[config.mk]
export PLATFORM = ihp-sg13g2
export DESIGN_NAME = rr_arbiter_24
export DESIGN_NICKNAME = d
export VERILOG_FILES = /design/src/rtl/arb_pkg.sv /design/src/rtl/decoder_24.sv /design/src/rtl/rr_arbiter_24.sv
export SDC_FILE = /design/constraint.sdc
export NUM_CORES = 1
export LEC_CHECK = 0
export ABC_AREA = 1
export BUFFER_PORTS_ARGS = -buffer_cell sg13g2_buf_4
export CORE_AREA = 18 18 81 84
export DETAILED_ROUTE_END_ITERATION = 10
export DIE_AREA = 0 0 99 102
export SYNTH_ARGS = -nofsm -noshare
export SYNTH_HDL_FRONTEND = slang
export SYNTH_HIERARCHICAL = 1
export SYNTH_SLANG_ARGS = --single-unit
[constraint.sdc]
create_clock -name clk -period 0.85 [get_ports clk]
set_input_delay 0 -clock clk [delete_from_list [all_inputs] [get_ports clk]]
set_output_delay 0 -clock clk [all_outputs]
set_load 0.03 [all_outputs]
[src/rtl/arb_pkg.sv]
// Shared definitions for the four-requester round-robin arbiter.
//   arb_state_t : IDLE (1'b0) / GRANT (1'b1) encoding
//   N_REQ, IDX_W : requester count and grant index width
//   MAX_HOLD_DEF : default hold limit for the optional timeout feature
//   rr_pick()    : round-robin priority search starting after last_ptr
package arb_pkg;

  localparam int N_REQ        = 4;
  localparam int IDX_W        = 2;
  localparam int MAX_HOLD_DEF = 16;

  typedef enum logic {
    IDLE  = 1'b0,
    GRANT = 1'b1
  } arb_state_t;

  // Search order is last_ptr+1, +2, +3, then last_ptr itself (mod N_REQ).
  // The loop walks from the farthest candidate to the nearest so the
  // nearest requesting index is the one that sticks.
  function automatic logic [IDX_W-1:0] rr_pick(
    input logic [N_REQ-1:0] req,
    input logic [IDX_W-1:0] last_ptr
  );
    logic [IDX_W-1:0] cand;
    logic [IDX_W-1:0] pick;
    pick = last_ptr;
    for (int i = N_REQ; i >= 1; i--) begin
      cand = last_ptr + IDX_W'(i);
      if (req[cand]) pick = cand;
    end
    return pick;
  endfunction

endpackage

[src/rtl/decoder_24.sv]
// 2-to-4 decoder with enable.
//   en : decode enable; y is all zeros when low
//   a  : 2-bit index
//   y  : one-hot output, y[a] = en
module decoder_24 (
  input  logic       en,
  input  logic [1:0] a,
  output logic [3:0] y
);

  genvar gi;
  generate
    for (gi = 0; gi < 4; gi++) begin : g_dec
      assign y[gi] = en && (a == 2'(gi));
    end
  endgenerate

endmodule

[src/rtl/rr_arbiter_24.sv]
// Four-requester round-robin arbiter for one shared resource.
// Sequence per grant: IDLE -> GRANT (held until release) -> IDLE for at
// least one cycle, so consecutive grants are always separated by a gap.
// Optional feature macro: RR_ARB_TIMEOUT_EN -- adds a hold counter that
// forces release after MAX_HOLD grant cycles and pulses timeout.
//   clk     : system clock, rising edge
//   rst_n   : asynchronous active-low reset
//   req     : level request lines, bit i = requester i
//   done    : one-cycle release pulse from the current owner
//   gnt_en  : grant valid
//   gnt_idx : granted requester index (held after release)
//   gnt_oh  : one-hot grant decoded from gnt_en/gnt_idx
//   busy    : resource owned (same as gnt_en)
//   timeout : one-cycle pulse in the first cycle after a forced release
module rr_arbiter_24
  import arb_pkg::*;
#(
  parameter int MAX_HOLD = MAX_HOLD_DEF,
  parameter int CNT_W    = 8
) (
  input  logic             clk,
  input  logic             rst_n,
  input  logic [N_REQ-1:0] req,
  input  logic             done,
  output logic             gnt_en,
  output logic [IDX_W-1:0] gnt_idx,
  output logic [N_REQ-1:0] gnt_oh,
  output logic             busy,
  output logic             timeout
);

  // Reject illegal configurations at elaboration time.
  generate
    if (MAX_HOLD < 2 || MAX_HOLD > 255 || (2 ** CNT_W) <= MAX_HOLD) begin : g_bad_cfg
      $error("rr_arbiter_24: MAX_HOLD must be 2..255 and below 2**CNT_W");
    end
  endgenerate

  arb_state_t       state_reg, state_next;
  logic [IDX_W-1:0] gnt_idx_reg, gnt_idx_next;
  logic [IDX_W-1:0] last_ptr_reg, last_ptr_next;
  logic             release_req;
  logic             force_rel;

  // A done pulse and a dropped request in the same cycle are one release.
  assign release_req = done | ~req[gnt_idx_reg];

`ifdef RR_ARB_TIMEOUT_EN
  logic [CNT_W-1:0] hold_cnt_reg;
  logic             timeout_reg;

  // Held at zero in IDLE, so it reads 0 in the first GRANT cycle.
  always_ff @(posedge clk or negedge rst_n) begin
    if (!rst_n) begin
      hold_cnt_reg <= '0;
    end else if (state_reg == IDLE) begin
      hold_cnt_reg <= '0;
    end else begin
      hold_cnt_reg <= hold_cnt_reg + 1'b1;
    end
  end

  assign force_rel = (state_reg == GRANT) &&
                     (hold_cnt_reg == CNT_W'(MAX_HOLD - 1));

  // A normal release at the limit wins, so no timeout is flagged then.
  always_ff @(posedge clk or negedge rst_n) begin
    if (!rst_n) begin
      timeout_reg <= 1'b0;
    end else begin
      timeout_reg <= force_rel & ~release_req;
    end
  end

  assign timeout = timeout_reg;
`else
  assign force_rel = 1'b0;
  assign timeout   = 1'b0;
`endif

  always_ff @(posedge clk or negedge rst_n) begin
    if (!rst_n) begin
      state_reg    <= IDLE;
      gnt_idx_reg  <= '0;
      last_ptr_reg <= IDX_W'(N_REQ - 1);
    end else begin
      state_reg    <= state_next;
      gnt_idx_reg  <= gnt_idx_next;
      last_ptr_reg <= last_ptr_next;
    end
  end

  always_comb begin
    state_next    = state_reg;
    gnt_idx_next  = gnt_idx_reg;
    last_ptr_next = last_ptr_reg;
    case (state_reg)
      IDLE: begin
        if (|req) begin
          state_next   = GRANT;
          gnt_idx_next = rr_pick(req, last_ptr_reg);
        end
      end
      GRANT: begin
        // No preemption: other requests are ignored until release.
        if (release_req || force_rel) begin
          state_next    = IDLE;
          last_ptr_next = gnt_idx_reg;
        end
      end
      default: state_next = IDLE;
    endcase
  end

  assign gnt_en  = (state_reg == GRANT);
  assign busy    = gnt_en;
  assign gnt_idx = gnt_idx_reg;

  decoder_24 u_dec (
    .en (gnt_en),
    .a  (gnt_idx_reg),
    .y  (gnt_oh)
  );

endmodule

==> out/results.ini, run 1 <==
[outcome]
outcome = complete, but fails checks
violations = setup timing

[clock_network]
cts_htree_levels = 1
insertion_delay_ns = 0.14
clk_pin_slew_ns = 0.04
clockBufferDepth = 2
cts_root_buf = buf_2
clock_sinks = 5
cts_made_buffers = 3
cts_tree = done

[drt]
remaining_drc_errors = 0
dr_wl_metal3_um = 706
drtPass1Iterations = 4
vias_per_cell = 5.09
metal2_length_um = 1190
highest_layer = Metal4
vias = 484
wl_um = 1910
ant_nets = 0
drt_iter0_drc = 26
wl_metal4_um = 16
wire_per_inst_um = 20.1

[setup_path]
end_kind = register
path_cells = buf_8 -> nand2_2 -> inv_2 -> nor2_2 -> nor2_2 -> nor2_2 -> nand2_2 -> nand2_2 -> nand2_2 -> nand3_1 -> nand2_1
cp_top_family = simple AND/OR/NAND/NOR gates
crit_required_ns = 0.88
crit_buf_inv = 2
worst_path_most_repeated_cell = nand2_2
slowest_stage = dfrbpq_2
critPathKind = reg -> reg
cp_slowest_stage_delay_ns = 0.21
arrival_ns = 0.93
startpoint_type = register
crit_path_max_fanout = 8

[yosys]
synth_top_area_cell = dfrbpq_1
synth.area.top_cells = dfrbpq_1 (28%), nand2_1 (12%), nand2_2 (8.8%)
ys_types = 20
syn_inst = 71
syn_nets = 78
avgSynthCellArea_um2 = 12.2
ys_seq_area_frac = 0.283
yosys_register_bits = 5
syn_area_um2 = 865
synth_top_area_frac = 0.283
ys_warn_count = 4

[power]
seqPwrFrac = 0.299
swShare = 0.430
power.density_nw_per_um2 = 1770
ir_worst_vdd_mv = 10.2
p_leak_uw = 0.183
switchingPower_uw = 867
pwr-share-clk = 0.068
combPwrFrac = 0.633
intPower_uw = 1150

[global_routing]
grt_pass1_vias = 460
antenna_found_initial = 0
grt_pass1_wl_um = 2840
grt_max_degree = 9
grt-ovfl-total = 0
grt_usage = 0.0267

[placement]
globalplace.congestion = 0.454
post-dp-hpwl_um = 1550
post-place-cells = 86
io_buffers = 14
place_area_um2 = 1060

[run]
drv_cap = 0

[timing]
worst_slew_pin_slew_ns = 0.149
period_share = 1.06
relSlewSlack = 0.941
drv_slew = 0
fanout_violations = 0
hold_viol = 0
finalSetupViolCount = 2
fin_crit_ns = 0.899
rsz0062_at_grt = true
clock_skew_ns = 0.00113
setup_slack_ns = -0.0494
fmax_mhz = 1110
fin_setup_tns_ns = -0.0904

[finish]
area_delta_synth_final_pct = 31.7
final_common_cell = buf_4
mostFrequentLayoutCells = buf_4 (14), nand2_1 (13), inv_1 (9), nand2_2 (8), o21ai_1 (7)
drive_gt1_frac = 0.442
fin_cells = 95
fin_nets = 103
diodes = 0
stdcell_area_um2 = 1140

[floorplanning]
ios = 16
die_h_um = 102
rows = 17
core_um2 = 4010
n_tap_cell = 0
initial_utilization = 0.216
dieArea_um2 = 10100
die_w_um = 99

[worst_hold_path]
hp-class = in -> async

routing by layer:
layer / global-route usage / up-vias
Metal5: 0 / -
Metal4: 0 / 0
Metal2: 0.0743 / 208
Metal1: - / 271
Metal3: 0.0364 / 5
worst reg2reg max path, delay by kind of cell, from the launching register on:
family	cells	stage delay, ns
simple gates	9	0.44
flops	1	0.21
buf+inv	2	0.12
final cells by class:
class / count / area (um^2)
fillers: 295 / 2870
multi-input cells: 51 / 494
repair buffers: 23 / 288
flip-flops and latches: 5 / 252
inverters: 11 / 65.3
clock buffers: 3 / 27.2
tie cells: 1 / 7.26
clock inverters: 1 / 5.44
metrics by stage:
step	total power, uW	utilization	hold WS (ns)	worst slack (ns)
after detailed placement	1810	0.264	0.200	-0.0792
after global placement	1770	0.264	0.204	-0.0126
final	2020	0.284	0.0508	-0.0494
after global routing	2160	0.284	0.0387	-0.131
after CTS	1980	0.277	0.0468	-0.0486
after floorplan	1480	-	0.0970	0.0200
cells by family (layout without fill, tap and decap cells):
logic type | Yosys count | count (layout) | synth area share
AND/OR/NAND/NOR | 39 | 39 | 0.428
other | 1 | 1 | 0.00839
buffers and inverters | 14 | 38 | 0.143
AO/OA/AOI/OAI | 10 | 10 | 0.105
flip-flops | 5 | 5 | 0.283
XOR/XNOR | 2 | 2 | 0.0335
what timing repair did:
item,in CTS,in global routing
endpoints found under the setup margin,2,5
hold buffers,0,0
pin swaps,2,3
endpoints found under the hold margin,0,0
setup buffers,2,3
gates resized for setup,3,3
power by group through the flow:
stage / Sequential [uW] / Combinational (uW) / Clock, uW
finish: 603 / 1280 / 138
global route: 619 / 1390 / 156
CTS: 603 / 1240 / 139
detailed placement: 599 / 1210 / 0
global placement: 594 / 1170 / 0
floorplan: 692 / 785 / 0
worst paths after layout:
path,startpoint,to,slack [ns],cells past startpoint
setup / recovery,last_ptr_reg[0],gnt_idx[0],-0.05,11
hold / removal,rst_n,gnt_idx[1],0.05,1
setup reg to reg,last_ptr_reg[0],gnt_idx[0],-0.05,11
hold reg to reg,last_ptr_reg[0],last_ptr_reg[0],0.33,2
max in group asynchronous,rst_n,gnt_idx[0],0.78,1
min in group clk,done,busy,0.13,3
cells in the mapped netlist:
cell type and number:
buf_1 2, dfrbpq_1 5, nor2b_1 1, inv_2 2, inv_1 9, nand2_1 14, xor2_1 1, nor4_1 1
xnor2_1 1, nor3_2 1, a21oi_1 3, buf_16 1, nand3b_1 3, nor2_2 5, nand3_1 4, o21ai_1 7
nor2b_2 1, nand2_2 7, tielo 1, nor2_1 2
Power figures use the tool's default switching activity.
==> run 2, diff against run 1 <==
==> constraint.sdc (replaced) <==
create_clock -name clk -period 1.15 [get_ports clk]
set_input_delay 0 -clock clk [delete_from_list [all_inputs] [get_ports clk]]
set_output_delay 0 -clock clk [all_outputs]
set_load 0.03 [all_outputs]
==> out/results.ini, run 2 (same netlist as run 1, synthesis figures left out) <==
[drt]
drt_iter0_drc = 28
drtPass1Iterations = 4
wire_per_inst_um = 18.6
wl_um = 1630
ant_nets = 0
remaining_drc_errors = 0
vias = 434
vias_per_cell = 4.93

[worst_hold_path]
hp-class = in -> async

[global_routing]
grt-ovfl-total = 0
grt_usage = 0.0247
antenna_found_initial = 0
grt_pass1_wl_um = 2780
grt_pass1_vias = 458
grt_max_degree = 9

[setup_path]
arrival_ns = 1.02
crit_required_ns = 1.17
end_kind = register
critPathKind = reg -> reg
crit_path_max_fanout = 6
startpoint_type = register

[timing]
fanout_violations = 0
finalSetupViolCount = 0
rsz0062_at_grt = false
hold_viol = 0
relSlewSlack = 0.929
period_share = 0.861
setup_slack_ns = 0.159
clock_skew_ns = 0.00188
drv_slew = 0
worst_slew_pin_slew_ns = 0.177
fmax_mhz = 1010
fin_crit_ns = 0.991
fin_setup_tns_ns = 0

[placement]
post-dp-hpwl_um = 1380
place_area_um2 = 1030
io_buffers = 14
place_ws_ns = 0.168
globalplace.congestion = 0.489

[clock_network]
holdBufCountCts = 0
cts_made_buffers = 3
cts_setup_buffers = 0
clk_pin_slew_ns = 0.04
cts_htree_levels = 1
insertion_delay_ns = 0.14
clockBufferDepth = 2
cts_tree = done
cts_resized = 0
clock_sinks = 5
cts_root_buf = buf_2

[finish]
mostFrequentLayoutCells = nand2_1 (14), buf_4 (14), inv_1 (10), o21ai_1 (7), nand2_2 (7)
drive_gt1_frac = 0.386
diodes = 0
stdcell_area_um2 = 1060
fin_nets = 96
nFillCells = 294
area_delta_synth_final_pct = 22.2

[power]
p_leak_uw = 0.188
power.density_nw_per_um2 = 1290
intPower_uw = 771
pwr-share-clk = 0.070
ir_worst_vdd_mv = 4.12
p_total_uw = 1360
combPwrFrac = 0.585
switchingPower_uw = 590
seqPwrFrac = 0.345
swShare = 0.434

[floorplanning]
n_tap_cell = 0
ios = 16
die_w_um = 99
rows = 17
die_h_um = 102
dieArea_um2 = 10100
core_um2 = 4010
initial_utilization = 0.216

[outcome]
outcome = finished clean

[run]
drv_cap = 0

-- run 2: worst max-delay path, cell delays in order, from the launching register on --
cell,delay (ns)
dfrbpq_1,0.25
buf_2,0.15
nand2_2,0.06
inv_2,0.04
nor2_2,0.04
nor2_2,0.07
nor2_2,0.04
nand2_2,0.04
nand2_2,0.05
nand2_2,0.03
nand3_1,0.07
nand2_1,0.04
-- run 2: path summary, 6_finish.rpt --
kind | startpoint | to | slack (ns) | depth (start not counted)
setup reg to reg | last_ptr_reg[0] | gnt_idx[0] | 0.16 | 11
max in group asynchronous | rst_n | busy | 1.08 | 1
setup / recovery | last_ptr_reg[0] | gnt_idx[0] | 0.16 | 11
min in group clk | done | busy | 0.09 | 3
hold reg to reg | last_ptr_reg[0] | last_ptr_reg[0] | 0.38 | 2
hold / removal | rst_n | last_ptr_reg[0] | 0.05 | 1
-- run 2: cell type report --
| cell class | count | area, um^2 | area share |
|---|---|---|---|
| multi-input combinational | 51 | 490 | 0.463 |
| clock buffer | 3 | 27.2 | 0.0257 |
| tie | 1 | 7.26 | 0.00686 |
| inverter | 11 | 63.5 | 0.0600 |
| timing repair buffer | 16 | 220 | 0.208 |
| clock inverter | 1 | 5.44 | 0.00515 |
| sequential | 5 | 245 | 0.232 |
-- run 2: stage by stage --
stage / instances / util / hold slack [ns]
after detailed placement: 84 / 0.256 / 0.198
after floorplan: 71 / - / 0.0970
final: 88 / 0.264 / 0.0502
after global routing: 88 / 0.264 / 0.0419
after CTS: 88 / 0.264 / 0.0487
after global placement: 84 / 0.256 / 0.196
-- run 2: per-layer routing --
layer / GRT usage / routed length (um) / vias to the layer above / share of wire
Metal4: 0 / 31 / 0 / 0.019
Metal5: 0 / 0 / - / 0
Metal1: - / - / 257 / -
Metal2: 0.0630 / 927 / 175 / 0.57
Metal3: 0.0383 / 676 / 2 / 0.41
-- run 2: power by group through the flow --
| stage | Sequential, uW | Combinational (uW) | Clock, uW |
|---|---|---|---|
| floorplan | 504 | 581 | 0 |
| global placement | 471 | 781 | 0 |
| detailed placement | 473 | 807 | 0 |
| CTS | 475 | 804 | 98.5 |
| global route | 492 | 884 | 107 |
| finish | 470 | 796 | 95.4 |
